File: src/rtl/bicubic_channel_arbiter.sv
// bicubic_channel_arbiter: round-robin quantum arbiter sharing one bicubic core among colour channels,
// with an in-order tag FIFO that routes core results back to the channel that issued each window.
module bicubic_channel_arbiter #(
  parameter int CHANNEL_WIDTH = 8,
  parameter int NUM_CH = 3,
  parameter int BLOCK_SIZE = 960,
  parameter int ROWS_PER_QUANTUM = 4,
  parameter int TAG_DEPTH = 8,
  localparam int GW = $clog2(NUM_CH),
  localparam int WW = 16*CHANNEL_WIDTH
) (
  input  logic                       clk,
  input  logic                       rst,
  input  logic [NUM_CH-1:0]          ch_req_valid,
  output logic [NUM_CH-1:0]          ch_req_ready,
  input  logic [NUM_CH*WW-1:0]       ch_req_win,
  output logic                       bf_req_valid,
  input  logic                       bcci_req_ready,
  output logic [WW-1:0]              core_win,
  input  logic                       bcci_rsp_valid,
  input  logic [4*CHANNEL_WIDTH-1:0] bcci_rsp_data,
  output logic                       bf_rsp_ready,
  output logic [NUM_CH-1:0]          ch_rsp_valid,
  input  logic [NUM_CH-1:0]          ch_rsp_ready,
  output logic [4*CHANNEL_WIDTH-1:0] ch_rsp_data,
  output logic [GW-1:0]              grant_id,
  output logic                       busy,
  output logic                       err_orphan
);
  localparam int QB = ROWS_PER_QUANTUM*(BLOCK_SIZE+1);
  localparam int BW = $clog2(QB);
  localparam int AW = (TAG_DEPTH > 1) ? $clog2(TAG_DEPTH) : 1;
  localparam int OW = $clog2(TAG_DEPTH)+1;
  typedef enum logic {IDLE, BUSY} state_t;
  state_t r_state, w_next;
  logic [GW-1:0] r_grant, r_last, w_pick, w_head;
  logic [BW-1:0] r_beat;
  logic [AW-1:0] r_wp, r_rp;
  logic [OW-1:0] r_cnt;
  logic [GW-1:0] r_tags [TAG_DEPTH];
  logic r_orphan, w_full, w_empty, w_push, w_pop, w_last;
  assign w_full       = r_cnt == OW'(TAG_DEPTH);
  assign w_empty      = r_cnt == '0;
  assign w_head       = r_tags[r_rp];
  assign w_last       = r_beat == BW'(QB-1);
  assign busy         = r_state == BUSY;
  assign grant_id     = r_grant;
  assign err_orphan   = r_orphan;
  assign core_win     = ch_req_win[r_grant*WW +: WW];
  assign bf_req_valid = busy & ch_req_valid[r_grant] & ~w_full;
  assign ch_req_ready = (busy & bcci_req_ready & ~w_full) ? NUM_CH'(1) << r_grant : '0;
  // Core ties its req_ready to rsp_ready, so keep accepting while nothing is owed.
  assign bf_rsp_ready = w_empty ? 1'b1 : ch_rsp_ready[w_head];
  assign ch_rsp_valid = (bcci_rsp_valid & ~w_empty) ? NUM_CH'(1) << w_head : '0;
  assign ch_rsp_data  = bcci_rsp_data;
  assign w_push       = bf_req_valid & bcci_req_ready;
  assign w_pop        = bcci_rsp_valid & bf_rsp_ready & ~w_empty;
  // Lowest offset after last_grant wins, so iterate from the far end down.
  always_comb begin
    w_pick = r_last;
    for (int i = NUM_CH; i >= 1; i--)
      if (ch_req_valid[GW'((int'(r_last) + i) % NUM_CH)]) w_pick = GW'((int'(r_last) + i) % NUM_CH);
  end
  always_comb
    w_next = (r_state == IDLE) ? (|ch_req_valid ? BUSY : IDLE) : ((w_push && w_last) ? IDLE : BUSY);
  always_ff @(posedge clk or posedge rst)
    if (rst) r_state <= IDLE;
    else r_state <= w_next;
  always_ff @(posedge clk or posedge rst) begin
    if (rst) begin
      r_grant  <= '0;
      r_last   <= GW'(NUM_CH-1);
      r_beat   <= '0;
      r_wp     <= '0;
      r_rp     <= '0;
      r_cnt    <= '0;
      r_orphan <= 1'b0;
    end else begin
      if (r_state == IDLE && |ch_req_valid) r_grant <= w_pick;
      if (w_push) begin
        r_wp   <= (r_wp == AW'(TAG_DEPTH-1)) ? '0 : r_wp + 1'b1;
        r_beat <= w_last ? '0 : r_beat + 1'b1;
        if (w_last) r_last <= r_grant;
      end
      if (w_pop) r_rp <= (r_rp == AW'(TAG_DEPTH-1)) ? '0 : r_rp + 1'b1;
      r_cnt <= r_cnt + OW'(w_push) - OW'(w_pop);
      if (bcci_rsp_valid && w_empty) r_orphan <= 1'b1;
    end
  end
  always_ff @(posedge clk)
    if (w_push) r_tags[r_wp] <= r_grant;
endmodule
File: config.mk
export PLATFORM = asap7
export DESIGN_NAME = bicubic_channel_arbiter
export DESIGN_NICKNAME = d
export VERILOG_FILES = /design/src/rtl/bicubic_channel_arbiter.sv
export SDC_FILE = /design/constraint.sdc
export NUM_CORES = 1
export LEC_CHECK = 0
export ABC_AREA = 0
export ABC_CLOCK_PERIOD_IN_PS = 590
export BUFFER_PORTS_ARGS = -buffer_cell BUFx2_ASAP7_75t_R
export CAP_MARGIN = 10
export CORE_AREA = 1 1 19.2 19.4
export CORNER = TC
export CTS_CLUSTER_SIZE = 25
export DETAILED_ROUTE_END_ITERATION = 6
export DIE_AREA = 0 0 20.2 20.4
export PLACE_DENSITY_LB_ADDON = 0.25
export SLEW_MARGIN = 10
export SYNTH_ARGS = -nofsm -noshare
export SYNTH_HDL_FRONTEND = slang
export SYNTH_SLANG_ARGS = --single-unit
File: constraint.sdc
# times in ps, capacitances in fF
create_clock -name clk -period 590 [get_ports clk]
set_clock_uncertainty 20 [all_clocks]
set_input_delay 29.5 -clock clk [delete_from_list [all_inputs] [get_ports clk]]
set_output_delay 29.5 -clock clk [all_outputs]
set_load 3 [all_outputs]
File: asap7_excerpts/config.mk
# From asap7/config.mk (excerpt)
# A value set with ?= is a default, which the design's own settings replace.
export DONT_USE_CELLS          = *x1p*_ASAP7* *xp*_ASAP7*
export DONT_USE_CELLS          += SDF* ICG*
export IO_PLACER_H             ?= M4
export IO_PLACER_V             ?= M5
export MIN_ROUTING_LAYER       ?= M2
export MIN_CLK_ROUTING_LAYER   ?= M4
export MAX_ROUTING_LAYER       ?= M7
File: asap7_excerpts/tech.lef
# From asap7/lef/asap7_tech_1x_201209.lef (excerpt)
LAYER M1
  TYPE ROUTING ;
  DIRECTION VERTICAL ;
  PITCH 0.036 ;
  WIDTH 0.018 ;
END M1
LAYER M2
  TYPE ROUTING ;
  DIRECTION HORIZONTAL ;
  WIDTH 0.018 ;
  PITCH 0.045 0.036 ;
END M2
LAYER M3
  TYPE ROUTING ;
  DIRECTION VERTICAL ;
  PITCH 0.036 ;
  WIDTH 0.018 ;
END M3
LAYER M4
  TYPE ROUTING ;
  DIRECTION HORIZONTAL ;
  PITCH 0.048 ;
  WIDTH 0.024 ;
END M4
LAYER M5
  TYPE ROUTING ;
  DIRECTION VERTICAL ;
  PITCH 0.048 ;
  WIDTH 0.024 ;
END M5
LAYER M6
  TYPE ROUTING ;
  DIRECTION HORIZONTAL ;
  PITCH 0.064 ;
  WIDTH 0.032 ;
END M6
LAYER M7
  TYPE ROUTING ;
  DIRECTION VERTICAL ;
  PITCH 0.064 ;
  WIDTH 0.032 ;
  TYPE ROUTING ;
  DIRECTION VERTICAL ;
END M7
# From asap7/lef/asap7sc7p5t_28_R_1x_220121a.lef (excerpt)
SITE asap7sc7p5t
  CLASS CORE ;
  SIZE 0.054 BY 0.270 ;
END asap7sc7p5t
File: asap7_excerpts/setRC.tcl
# From asap7/setRC.tcl (excerpt)
# Resistance in kohm and capacitance in fF, per um of wire. Final timing uses extracted values instead.
set_layer_rc -layer M2 -resistance 4.62311E-02 -capacitance 1.84542E-01
set_layer_rc -layer M3 -resistance 3.63251E-02 -capacitance 1.53955E-01
set_layer_rc -layer M4 -resistance 2.03083E-02 -capacitance 1.89434E-01
set_layer_rc -layer M5 -resistance 1.93005E-02 -capacitance 1.71593E-01
set_layer_rc -layer M6 -resistance 1.18619E-02 -capacitance 1.76146E-01
set_layer_rc -layer M7 -resistance 1.25311E-02 -capacitance 1.47030E-01
set_wire_rc -signal -resistance 3.23151E-02 -capacitance 1.73323E-01
set_wire_rc -clock -resistance 5.13971E-02 -capacitance 1.44549E-01
File: asap7_excerpts/cells.lib
/* An excerpt, not the whole library; the values are those that the flow read. Cells: for some kinds
   of gate, the type with the most instances after synthesis of run 1. It also covers part of the
   worst setup path after layout of run 1. Delay tables are given for some arcs of that path. Of an
   arc's conditions, only those that set its delay on the path are kept. The other tables are
   samples, cut to their first index points. All files have the units and conditions of the first.
   Other cells, attributes and tables are omitted. */
/* asap7/lib/NLDM/asap7sc7p5t_AO_RVT_TT_nldm_211120.lib.gz */
library (asap7sc7p5t_AO_RVT_TT_nldm_211120) {
  delay_model : table_lookup;
  capacitive_load_unit (1,ff);
  leakage_power_unit : "1pW";
  time_unit : "1ps";
  voltage_unit : "1V";
  input_threshold_pct_fall : 50;
  input_threshold_pct_rise : 50;
  nom_temperature : 25;
  nom_voltage : 0.7;
  output_threshold_pct_fall : 50;
  output_threshold_pct_rise : 50;
  slew_lower_threshold_pct_fall : 10;
  slew_lower_threshold_pct_rise : 10;
  slew_upper_threshold_pct_fall : 90;
  slew_upper_threshold_pct_rise : 90;
  operating_conditions (PVT_0P7V_25C) {
    process : 1;
    temperature : 25;
    voltage : 0.7;
  }
  lu_table_template (delay_template_7x7_x1) {
    variable_1 : input_net_transition;
    variable_2 : total_output_net_capacitance;
  }
  cell (AO21x1_ASAP7_75t_R) {
    area : 0.08748;
    leakage_power () {
      value : 121.333;
    }
    pin (Y) {
      direction : output;
      function : "(A1 * A2) + (B)";
    }
    pin (A1) {
      direction : input;
      capacitance : 0.556025;
    }
    pin (A2) {
      direction : input;
      capacitance : 0.57002;
    }
    pin (B) {
      direction : input;
      capacitance : 0.570737;
    }
  }
  cell (AO22x1_ASAP7_75t_R) {
    area : 0.13122;
    pin (Y) {
      direction : output;
      function : "(A1 * A2) + (B1 * B2)";
      timing () {
        related_pin : "B1";
        timing_sense : positive_unate;
        timing_type : combinational;
        when : "(!A1 * A2 * B2)";
        cell_fall (delay_template_7x7_x1) {
          index_1 ("5, 10, 20, 40, 80, 160, 320");
          index_2 ("0.72, 1.44, 2.88, 5.76, 11.52, 23.04, 46.08");
          values ( \
            "24.7831, 28.0948, 33.6688, 43.6083, 62.5568, 100.002, 174.693", \
            "26.1323, 29.4411, 35.0247, 44.967, 63.92, 101.367, 176.058", \
            "29.4518, 32.7635, 38.3066, 48.2587, 67.2182, 104.662, 179.353", \
            "35.6188, 38.9376, 44.5293, 54.5257, 73.4586, 110.916, 185.612", \
            "45.0064, 48.4855, 54.3224, 64.4016, 83.5159, 120.996, 195.677", \
            "57.9594, 61.7318, 67.4731, 77.948, 97.0213, 134.672, 209.447", \
            "75.7408, 79.9877, 86.4638, 96.9682, 116.066, 153.522, 228.476" \
          );
        }
      }
    }
    pin (A1) {
      direction : input;
      capacitance : 0.373286;
    }
    pin (A2) {
      direction : input;
      capacitance : 0.408576;
    }
    pin (B1) {
      direction : input;
      capacitance : 0.396932;
    }
    pin (B2) {
      direction : input;
      capacitance : 0.423442;
    }
  }
}
/* asap7/lib/NLDM/asap7sc7p5t_INVBUF_RVT_TT_nldm_220122.lib.gz */
library (asap7sc7p5t_INVBUF_RVT_TT_nldm_211120) {
  lu_table_template (delay_template_7x7_x1) {
    variable_1 : input_net_transition;
    variable_2 : total_output_net_capacitance;
  }
  cell (BUFx2_ASAP7_75t_R) {
    area : 0.0729;
    leakage_power () {
      value : 136.426;
    }
    pin (Y) {
      direction : output;
      function : "A";
      timing () {
        related_pin : "A";
        timing_sense : positive_unate;
        timing_type : combinational;
        cell_fall (delay_template_7x7_x1) {
          index_1 ("5, 10, 20, 40, 80, 160, 320");
          index_2 ("1.44, 2.88, 5.76, 11.52, 23.04, 46.08, 92.16");
          values ( \
            "18.469, 21.5177, 26.7805, 36.4587, 55.2937, 92.8053, 167.651", \
            "20.1543, 23.2247, 28.4881, 38.1668, 57.0363, 94.5265, 169.396", \
            "23.8343, 26.8191, 32.0155, 41.7962, 60.6564, 98.2173, 173.081", \
            "30.2713, 33.4216, 38.7057, 48.4234, 67.1997, 104.667, 179.54", \
            "39.1506, 42.5447, 48.1008, 57.9234, 76.8625, 114.324, 189.127", \
            "51.4428, 55.2048, 61.1634, 71.2342, 90.1515, 127.804, 202.553", \
            "67.8243, 72.1925, 78.8022, 89.4095, 108.375, 145.638, 220.33" \
          );
        }
      }
    }
    pin (A) {
      direction : input;
      capacitance : 0.534279;
    }
  }
  cell (INVx3_ASAP7_75t_R) {
    area : 0.0729;
    pin (Y) {
      direction : output;
      function : "!A";
      timing () {
        related_pin : "A";
        timing_sense : negative_unate;
        timing_type : combinational;
        cell_fall (delay_template_7x7_x1) {
          index_1 ("5, 10, 20, 40, 80, 160, 320");
          index_2 ("1.44, 2.88, 5.76, 11.52, 23.04, 46.08, 92.16");
          values ( \
            "5.02483, 6.60537, 9.76791, 16.0529, 28.5313, 53.49, 103.442", \
            "6.43062, 8.34563, 11.4836, 17.7814, 30.2874, 55.1746, 105.261", \
            "8.38607, 10.9878, 14.9703, 21.4408, 33.7908, 58.6813, 108.671", \
            "10.9016, 14.5221, 19.9901, 28.1584, 40.9919, 65.9456, 115.663", \
            "14.0775, 19.1248, 26.7309, 38.0251, 54.6368, 79.9239, 129.536", \
            "18.0532, 24.9279, 35.4328, 51.2369, 74.2073, 107.778, 158.647", \
            "22.4354, 31.8208, 46.311, 68.1924, 99.9926, 145.174, 213.178" \
          );
        }
      }
    }
    pin (A) {
      direction : input;
      capacitance : 1.76686;
    }
  }
}
/* asap7/lib/NLDM/asap7sc7p5t_OA_RVT_TT_nldm_211120.lib.gz */
library (asap7sc7p5t_OA_RVT_TT_nldm_211120) {
  cell (OA21x2_ASAP7_75t_R) {
    area : 0.10206;
    leakage_power () {
      value : 177.822;
    }
    pin (Y) {
      direction : output;
      function : "(A1 * B) + (A2 * B)";
    }
    pin (A1) {
      direction : input;
      capacitance : 0.554684;
    }
    pin (A2) {
      direction : input;
      capacitance : 0.584891;
    }
    pin (B) {
      direction : input;
      capacitance : 0.572654;
    }
  }
}
/* asap7/lib/NLDM/asap7sc7p5t_SEQ_RVT_TT_nldm_220123.lib */
library (asap7sc7p5t_SEQ_RVT_TT_nldm_220123) {
  cell (DFFASRHQNx1_ASAP7_75t_R) {
    area : 0.37908;
    leakage_power () {
      value : 288.555;
    }
    pin (QN) {
      direction : output;
      function : "IQN";
    }
    pin (CLK) {
      direction : input;
      capacitance : 0.462899;
    }
    pin (D) {
      direction : input;
      capacitance : 0.561679;
    }
    pin (RESETN) {
      direction : input;
      capacitance : 0.73979;
    }
    pin (SETN) {
      direction : input;
      capacitance : 1.07945;
    }
    ff (IQN,IQNN) {
      clear : "!SETN";
      clocked_on : "CLK";
      next_state : "!D";
      preset : "!RESETN";
    }
  }
}
/* asap7/lib/NLDM/asap7sc7p5t_SIMPLE_RVT_TT_nldm_211120.lib.gz */
library (asap7sc7p5t_SIMPLE_RVT_TT_nldm_211120) {
  power_lut_template (power_template_7x7_x1) {
    variable_1 : input_transition_time;
    variable_2 : total_output_net_capacitance;
  }
  cell (AND2x2_ASAP7_75t_R) {
    area : 0.08748;
    leakage_power () {
      value : 149.786;
    }
    pin (Y) {
      direction : output;
      function : "(A * B)";
      internal_power () {
        related_pin : "B";
        rise_power (power_template_7x7_x1) {
          index_1 ("5, 10, 20");
          index_2 ("1.44, 2.88, 5.76");
          values ( \
            "0.175097, 0.183024, 0.191141", \
            "0.171715, 0.179555, 0.187858", \
            "0.165623, 0.170173, 0.177414" \
          );
        }
      }
    }
    pin (A) {
      direction : input;
      capacitance : 0.483326;
    }
    pin (B) {
      direction : input;
      capacitance : 0.526322;
    }
  }
}
# --- Cells and area after synthesis of run 1, for the excerpt's cell types ---
synth_cell_usage:
  columns: ["cell", "count", "area_um2"]
  rows:
  - ["AND2x2", 142, 12.422]
  - ["AO21x1", 136, 11.897]
  - ["AO22x1", 128, 16.796]
  - ["BUFx2", 94, 6.853]
  - ["DFFASRHQNx1", 28, 10.614]
  - ["OA21x2", 24, 2.449]
  - ["other types (31)", 172, 20.587]
  - ["total", 724, 81.619]

# --- Slew, load and delay along the final worst setup path of run 1 ---
# Loads are pin plus wire capacitance. Wire resistance can move a delay away from a plain table lookup.
layout_path_start:
  path_type: "register to output"
  launch_clock_arrival_ps: 57.7
layout_arcs:
  columns: ["cell", "arc", "edges", "wire_delay_in_ps", "in_slew_ps", "load_cap_fF", "arc_delay_ps"]
  rows:
  - ["DFFASRHQNx1", "CLK -> QN", "rise -> rise", 0.0, 26.5, 5.56, 84.9]
  - ["INVx3", "A -> Y", "rise -> fall", 0.1, 63.1, 1.90, 14.1]
  - ["BUFx10", "A -> Y", "fall -> fall", 0.1, 16.6, 97.53, 31.4]
  - ["AO21x1", "A1 -> Y", "fall -> fall", 144.2, 452.2, 0.77, 75.7]
  - ["AO22x1", "B1 -> Y", "fall -> fall", 0.1, 18.9, 0.88, 29.8]
  - ["BUFx2", "A -> Y", "fall -> fall", 0.1, 16.8, 3.43, 26.5]
layout_path_end:
  arrival_time_ps: 465.2
  required_ps: 540.5
  slack_ps: 75.3

==> results of run 1 <==
per-stage QoR:
step | cell area [µm²] | cells | power (mW) | hold WS, ps
after floorplan | 82.80 | 751 | 0.3660 | 16.42
after global placement | 118.7 | 1325 | 0.4238 | 33.31
after detailed placement | 118.7 | 1325 | 0.4248 | 34.82
after CTS | 119.9 | 1338 | 0.4755 | 0.1576
after global routing | 119.9 | 1338 | 0.4916 | 1.633
final | 119.9 | 1338 | 0.4745 | 0.8102
cell families after synthesis:
family / synth area share
buffers and inverters: 0.1059
adders and majority gates: 0.004109
other: 0.0005359
AOI/OAI and AO/OA: 0.4227
DFF: 0.1872
and+or+nand+nor: 0.2437
xor gates and xnor gates: 0.03591
power by group:
group / internal, mW / switching [mW] / leakage (nW)
Sequential: 0.125 / 0.0353 / 8.80
Clock: 0.0232 / 0.0275 / 0.938
Combinational: 0.148 / 0.116 / 103
metal layers:
metal | vias to the layer above | GRT usage
M7 | - | 0
M6 | 0 | 0.01004
M5 | 30 | 0.06314
M4 | 391 | 0.05197
M3 | 829 | 0.1676
M2 | 4678 | 0.2114
M1 | 3478 | -
layout make-up:
type | count | area share
repair buffers | 543 | 0.3327
tie cells | 28 | 0.01022
clock buffers | 8 | 0.006810
multi-input cells | 557 | 0.4808
flip-flops and latches | 44 | 0.1274
well taps | 134 | 0.03259
inverters | 24 | 0.009364
cells in the final DEF (no fill, tap or decap), drive strengths merged:
cell type  netlist  layout
AND4             5       5
AND2           142     142
TIEHI            1      28
OAI21            5       5
AOI21            9       9
OAI22            1       1
XOR2             5       5
FA               1       1
OR3             11      11
AO32             3       3
INV             24      24
OR2              7       7
OR4              3       3
AO22           130     130
MAJ              1       1
BUF             98     551
NOR2            14      14
NOR3             1       1
NAND3            2       2
XNOR2           13      13
OR5              2       2
NAND2           25      25
OA21            24      24
OA211            8       8
DFFASRHQN       28      28
DFFHQN          16      16
AO21           136     136
AND3             9       9
repair_timing:
item | 4_1_cts | 5_1_grt
hold buffers | 5 | 0
setup buffers | 0 | 0
endpoints found under the hold margin | 3 | 0
state kept, by name, indices dropped and copies added, names as in the netlist:
name / count
busy: 1
err_orphan: 1
grant_id: 2
r_beat: 12
r_cnt: 4
r_last: 2
r_rp: 3
r_tags: 16
r_wp: 3
worst max-delay path: stages (launching register included):
cell	delay (ps)
DFFASRHQNx1	85
INVx3	14
BUFx10	31
AO21x1	76
AO22x1	30
BUFx2	26
cells in the mapped netlist, types with 10 or more instances:
| master | number | area, µm² |
|---|---|---|
| DFFASRHQNx1 | 28 | 10.61 |
| OA21x2 | 24 | 2.449 |
| DFFHQNx1 | 16 | 4.666 |
| NOR2x1 | 13 | 1.137 |
| AO22x1 | 128 | 16.80 |
| AO21x1 | 136 | 11.90 |
| INVx1 | 21 | 0.9185 |
| XNOR2x2 | 10 | 1.604 |
| AND2x2 | 142 | 12.42 |
| BUFx2 | 94 | 6.853 |
| NAND2x1 | 24 | 2.100 |
how the worst min path moves through the flow:
stage | start | to | slack [ps] | depth (start not counted)
floorplan | bcci_rsp_valid | err_orphan | 16 | 2
global route | ch_req_valid[1] | grant_id[0] | 2 | 4
finish | ch_req_valid[1] | grant_id[0] | 0.8 | 4
CTS | ch_req_valid[1] | grant_id[0] | 0.2 | 4
detailed placement | r_tags[3][1] | r_tags[3][1] | 35 | 1
global placement | r_tags[3][1] | r_tags[3][1] | 33 | 1
==> impl_metrics.yaml, run 1 <==
run_status:
  status: "complete, but fails checks"
  violations: "slew limit"
pwr:
  leakage_nw: 113.0
  ir_drop_mv: 1.820
  powerDensity_nw_per_um2: 3958
cells_and_area:
  drive_above_1_share: 0.6304
  seq_area_um2: 15.28
  fillers: 1728
  final_util: 0.3653
  syn_to_final_growth_pct: 46.89
  nNetsFinal: 1630
  multi_input_area_um2: 57.65
  antenna_cells: 0
die:
  start_util: 0.2487
  die_height_um: 20.40
  core_area_um2: 328.2
  fp.dieW_um: 20.20
  rows: 67
  die-area_um2: 412.1
  num_io_pins: 598
cts:
  cts_buffers: 5
  h-tree-depth: 2
  cts_buffer_depth: 2
  clock_sink_count: 44
  insertion_delay_ps: 58
  cts_tree: "done"
  ctsResizeCount: 0
  clk_pin_slew_ps: 26
  cts_root_buf: "BUFx4"
sta:
  setup_violations: 0
  worst_pin_slew_ps: 467.1
  rsz0062_at_grt: "false"
  fmax_mhz: 1943
  min_period_ps: 514.7
  drv_slew: 88
  relSlewSlack: -0.4597
  fin_ws_ps: 75.25
  tns_ps: 0
  fin_crit_sh: 0.8725
  hold_viol: 0
global_routing:
  grt.total_usage: 0.1003
  grt_pass1_wl_mm: 5.118
  grt_pass1_vias: 8656
  grt_overflow: 0
  grt_max_degree: 136
route:
  via_per_inst: 7.030
  wire_per_inst_um: 2.763
  antenna_left: 0
  drt-initial-drc-count: 147
  drt-m2-wl_mm: 1.280
  m3WireLength_mm: 1.432
  via_count: 9406
  drc: 0
  top_layer_used: "M6"
  route.m4.wl_um: 499
  first_pass_iters: 4
  wl_mm: 3.697
yosys:
  syn_avg_cell_area_um2: 0.1127
  synth_cell_types: 37
  ys_warn_count: 1
  syn-instance-count: 724
  syn_area_um2: 81.62
  async_reset_ff_frac: 0.6364
  yosysSeqAreaShare: 0.1872
  ys_ff_latch: 44
  ys.flop_type: "DFFASRHQNx1"
place:
  place_congestion: 0.6078
  io_buffer_count: 533
  dp_hpwl_mm: 2.927
  place_ws_ps: 119.6
worst_setup_path:
  cp-start-kind: "flop"
  startpoint: "grant_id[0]"
  worst-path-max-fanout: 133
  rrSetupSlack_ps: 112
  worstPathRequired_ps: 541
  crit_end: "core_win[108]"
  arrival_ps: 465
  rr_startpoint: "r_rp[0]"
  reg2reg_depth: 10
  cp-end-kind: "primary output"
  crit_type: "flop to primary output"
  rr_endpoint: "r_cnt[2]"
job:
  maxCapViolCount: 0
worst_hold_path:
  hold_path.class: "primary input to flop"
Note: power is estimated with default switching activity, not from simulation.
==> run 2, diff against run 1 <==
==> constraint.sdc (replaced) <==
# times in ps, capacitances in fF
create_clock -name clk -period 590 [get_ports clk]
set_clock_uncertainty 20 [all_clocks]
set_input_delay 88.5 -clock clk [delete_from_list [all_inputs] [get_ports clk]]
set_output_delay 88.5 -clock clk [all_outputs]
set_load 3 [all_outputs]
==> run 2 against run 1 <==
The flow still finishes with violations (slew limit). Flip-flop and latch count is the same. Utilization down 0.076 points. Setup slack got worse by 26 ps. Non-clock buffer count fell by 4. Routed wire length is essentially flat.
==> impl_metrics.yaml, run 2 (synthesis results as in run 1) <==
cts:
  insertion_delay_ps: 58
  clk_pin_slew_ps: 26
  cts_buffers: 5
  h-tree-depth: 2
  hold_buffers: 0
  post-cts-setup-buffers: 0
  ctsResizeCount: 0
  cts_root_buf: "BUFx4"
  cts_buffer_depth: 2
  cts_tree: "done"
  clock_sink_count: 44
global_routing:
  grt_max_degree: 137
  grt_overflow: 0
  grt_pass1_vias: 8580
  grt_pass1_wl_mm: 5.136
  grt.total_usage: 0.1011
route:
  antenna_left: 0
  via_per_inst: 6.945
  via_count: 9265
  first_pass_iters: 4
  drc: 0
  wl_mm: 3.700
  drt-initial-drc-count: 188
  wire_per_inst_um: 2.774
cells_and_area:
  reg.largest.list: "r_tags (16), r_beat (12), r_cnt (4)"
  layoutNonFillerInstCount: 1334
  mostFrequentLayoutCells: "BUFx2 (533), AND2x2 (142), AO21x1 (136)"
  syn_to_final_growth_pct: 46.59
  fin_area_um2: 119.6
  antenna_cells: 0
  final_common_cell: "BUFx2"
  largest_reg_flops: 16
  nNetsFinal: 1626
  drive_above_1_share: 0.6292
  largest_register: "r_tags"
  final_util: 0.3645
die:
  die_height_um: 20.40
  die-area_um2: 412.1
  rows: 67
  start_util: 0.2487
  core_area_um2: 328.2
  fp.dieW_um: 20.20
  num_io_pins: 598
pwr:
  switching_power_mw: 0.1788
  switching_share: 0.3748
  power_mw: 0.4770
  power_frac_clock: 0.116
  leakage_nw: 112.7
  combPwrFrac: 0.549
  ir_drop_mv: 1.449
  powerDensity_nw_per_um2: 3987
  seq_power_share: 0.335
  intPower_mw: 0.2981
place:
  place_inst: 1326
  dp_hpwl_mm: 2.928
  placed_area_um2: 118.7
  io_buffer_count: 533
  place_congestion: 0.6158
  place_ws_ps: 123.5
worst_setup_path:
  crit_type: "flop to primary output"
  arrival_ps: 432
  cp_slowest_cell: "DFFASRHQNx1"
  cp-end-kind: "primary output"
  path_cells: "INVx2 > AND2x2 > BUFx6f > AO22x1 > BUFx2"
  cp.buffers_inverters: 3
  cpPeakStageDelay_ps: 71
  worst-path-max-fanout: 129
  cp-start-kind: "flop"
  worstPathRequired_ps: 482
  crit_family: "buffers and inverters"
sta:
  worst_pin_slew_ps: 384.3
  min_period_ps: 540.3
  fin_ws_ps: 49.73
  holdWs_ps: 29.91
  fin_crit_sh: 0.9157
  relSlewSlack: -0.2008
  fmax_mhz: 1851
  drv_slew: 68
  setup_violations: 0
  tns_ps: 0
  hold_viol: 0
  rsz0062_at_grt: "false"
worst_hold_path:
  hold_path.class: "primary input to flop"
job:
  maxCapViolCount: 0
run_status:
  status: "complete, but fails checks"
  violations: "slew limit"
[run 2: cell count changes in the layout (fill, tap and decap cells not counted), sizes merged]
| cell | before | now |
|---|---|---|
| BUF | 551 | 546 |
| INV | 24 | 25 |
[run 2: final cells by class]
type | count | area, µm²
fillers | 1690 | 208.6
multi-input cells | 557 | 57.65
repair buffers | 539 | 39.56
flip-flops and latches | 44 | 15.28
well taps | 134 | 3.907
tie cells | 28 | 1.225
inverters | 24 | 1.123
clock buffers | 7 | 0.8311
clock inverters | 1 | 0.07290
[run 2: tightest hold or removal path, cell delays in order]
cell	delay, ps
BUFx2	16
INVx1	11
OAI21x1	9
[run 2: power by group through the flow]
| stage | clock (mW) | combinational [mW] | sequential (mW) |
|---|---|---|---|
| 2_1_floorplan | 0 | 0.216 | 0.150 |
| 3_3_place_gp | 0 | 0.260 | 0.163 |
| 3_5_place_dp | 0 | 0.261 | 0.163 |
| 4_1_cts | 0.0567 | 0.262 | 0.160 |
| 5_1_grt | 0.0592 | 0.274 | 0.162 |
| 6_report | 0.0554 | 0.262 | 0.160 |
[run 2: metal layers]
layer | vias to the layer above | global-route usage | wire [µm]
M7 | - | 0 | 0
M6 | 0 | 0.01004 | 37
M5 | 32 | 0.07362 | 507
M4 | 393 | 0.05623 | 512
M3 | 828 | 0.1591 | 1358
M2 | 4542 | 0.2124 | 1283
M1 | 3470 | - | -
[run 2: path summary, 6_finish.rpt]
path                            slack [ps]           start       endpoint  cells past startpoint
max in group asynchronous              461             rst      r_last[1]                      3
min in group asynchronous               37             rst      r_last[0]                      3
worst max-delay path                    50     grant_id[1]  core_win[121]                      5
worst max register to register         119         r_rp[0]       r_cnt[2]                     10
worst min-delay path                    30  bcci_rsp_valid     err_orphan                      3
worst min register to register          35    r_tags[3][1]   r_tags[3][1]                      1
==> run 3, diff against run 2 <==
- GPL_TIMING_DRIVEN: unset -> 0
==> run 3 against run 2 <==
The flow now finishes without violations. Flip-flop and latch count is the same. Clock power shrank 11%. Sequential power shrank 6%. Utilization grew 2.7 points. Critical endpoint is now core_win[126]. Highest routed layer is now M5.
==> impl_metrics.yaml, run 3 (synthesis results as in run 1) <==
job:
  maxCapViolCount: 0
cts:
  hold_buffers: 0
  h-tree-depth: 2
  clk_pin_slew_ps: 25
  ctsResizeCount: 0
  cts_buffer_depth: 2
  cts_tree: "done"
  cts_buffers: 5
  insertion_delay_ps: 57
  clock_sink_count: 44
  cts_root_buf: "BUFx4"
  post-cts-setup-buffers: 0
route:
  antenna_left: 0
  wire_per_inst_um: 2.844
  drc: 0
  wl_mm: 4.143
  drt-initial-drc-count: 142
  via_per_inst: 6.871
  first_pass_iters: 4
  via_count: 10011
cells_and_area:
  nNetsFinal: 1750
  fin_area_um2: 128.6
  antenna_cells: 0
  final_util: 0.3919
  drive_above_1_share: 0.6629
  seq_area_um2: 15.28
  mostFrequentLayoutCells: "BUFx2 (659), AND2x2 (142), AO21x1 (136)"
  multi_input_area_um2: 57.65
  final_common_cell: "BUFx2"
  reg.largest.list: "r_tags (16), r_beat (12), r_cnt (4)"
  largest_register: "r_tags"
  syn_to_final_growth_pct: 57.61
  fillers: 1764
  largest_reg_flops: 16
die:
  core_area_um2: 328.2
  fp.dieW_um: 20.20
  num_io_pins: 598
  start_util: 0.2487
  rows: 67
  die-area_um2: 412.1
  die_height_um: 20.40
worst_setup_path:
  worst-path-max-fanout: 10
  path_cells: "BUFx2 > BUFx2 > BUFx2 > AND2x2 > AO21x1 > AO22x1 > BUFx2"
  crit_family: "buffers and inverters"
  arrival_ps: 367
  worstPathRequired_ps: 482
  cp.buffers_inverters: 4
  cp-end-kind: "primary output"
  crit_type: "flop to primary output"
  cp-start-kind: "flop"
  cp_slowest_cell: "DFFASRHQNx1"
  rrSetupSlack_ps: 134
  cpPeakStageDelay_ps: 71
  crit_top_cell: "BUFx2"
global_routing:
  grt.total_usage: 0.1143
  grt_overflow: 0
  grt_pass1_vias: 9563
  grt_max_degree: 29
  grt_pass1_wl_mm: 5.763
place:
  place_congestion: 0.6425
  io_buffer_count: 565
  place_ws_ps: 141.1
  placed_area_um2: 127.9
  dp_hpwl_mm: 3.532
sta:
  relSlewSlack: 0.2514
  hold_viol: 0
  fmax_mhz: 2102
  worst_pin_slew_ps: 239.5
  rsz0062_at_grt: "false"
  tns_ps: 0
  fin_crit_sh: 0.8065
  drv_slew: 0
  min_period_ps: 475.8
  setup_violations: 0
  fin_ws_ps: 114.2
pwr:
  powerDensity_nw_per_um2: 3888
  ir_drop_mv: 1.489
  leakage_nw: 123.8
worst_hold_path:
  hold_path.class: "primary input to flop"
run_status:
  status: "finished clean"
-- run 3: cell types whose count changed in the layout (fill, tap and decap cells not counted), sizes merged --
| cell | change |
|---|---|
| INV | -1 |
| BUF | +124 |
-- run 3: final cells by class --
type / count / share of cell area
buffer: 98 / 0.05871
inverter: 24 / 0.008501
tap: 134 / 0.03038
clock buffer: 7 / 0.005780
timing repair buffer: 565 / 0.3202
tie: 28 / 0.009521
multi-input combinational: 557 / 0.4481
sequential: 44 / 0.1188
-- run 3: final timing paths --
check | end | cells after the start | start
max | core_win[126] | 7 | grant_id[0]
min reg2reg | r_tags[3][1] | 1 | r_tags[3][1]
max in group asynchronous | r_last[1] | 2 | rst
min in group asynchronous | r_beat[6] | 2 | rst
max reg2reg | r_cnt[2] | 12 | r_rp[2]
min | err_orphan | 3 | bcci_rsp_valid
-- run 3: report_power, final --
group          total, mW  switching [mW]  internal (mW)
registers          0.150          0.0254          0.125
clock network     0.0493          0.0277         0.0216
logic              0.301           0.135          0.166
-- run 3: worst min-delay path, delay by kind of cell --
kind	cells	cell delay, ps
buf+inv	2	27
compound gates	1	10
-- run 3: per-layer routing --
layer | vias to the layer above | track usage | wire (µm)
M2 | 4981 | 0.2371 | 1439
M1 | 3717 | - | -
M4 | 387 | 0.07128 | 635
M3 | 926 | 0.1886 | 1552
M5 | 0 | 0.07451 | 515
M7 | - | 0 | 0
M6 | 0 | 0 | 0
-- run 3: metrics by stage --
stage | power [mW] | cells | hold WS [ps]
3_3_place_gp | 0.4523 | 1450 | 34.08
5_1_grt | 0.5189 | 1457 | 29.91
6_report | 0.5002 | 1457 | 32.87
2_1_floorplan | 0.3660 | 751 | 31.53
3_5_place_dp | 0.4538 | 1450 | 33.95
4_1_cts | 0.5028 | 1457 | 30.75
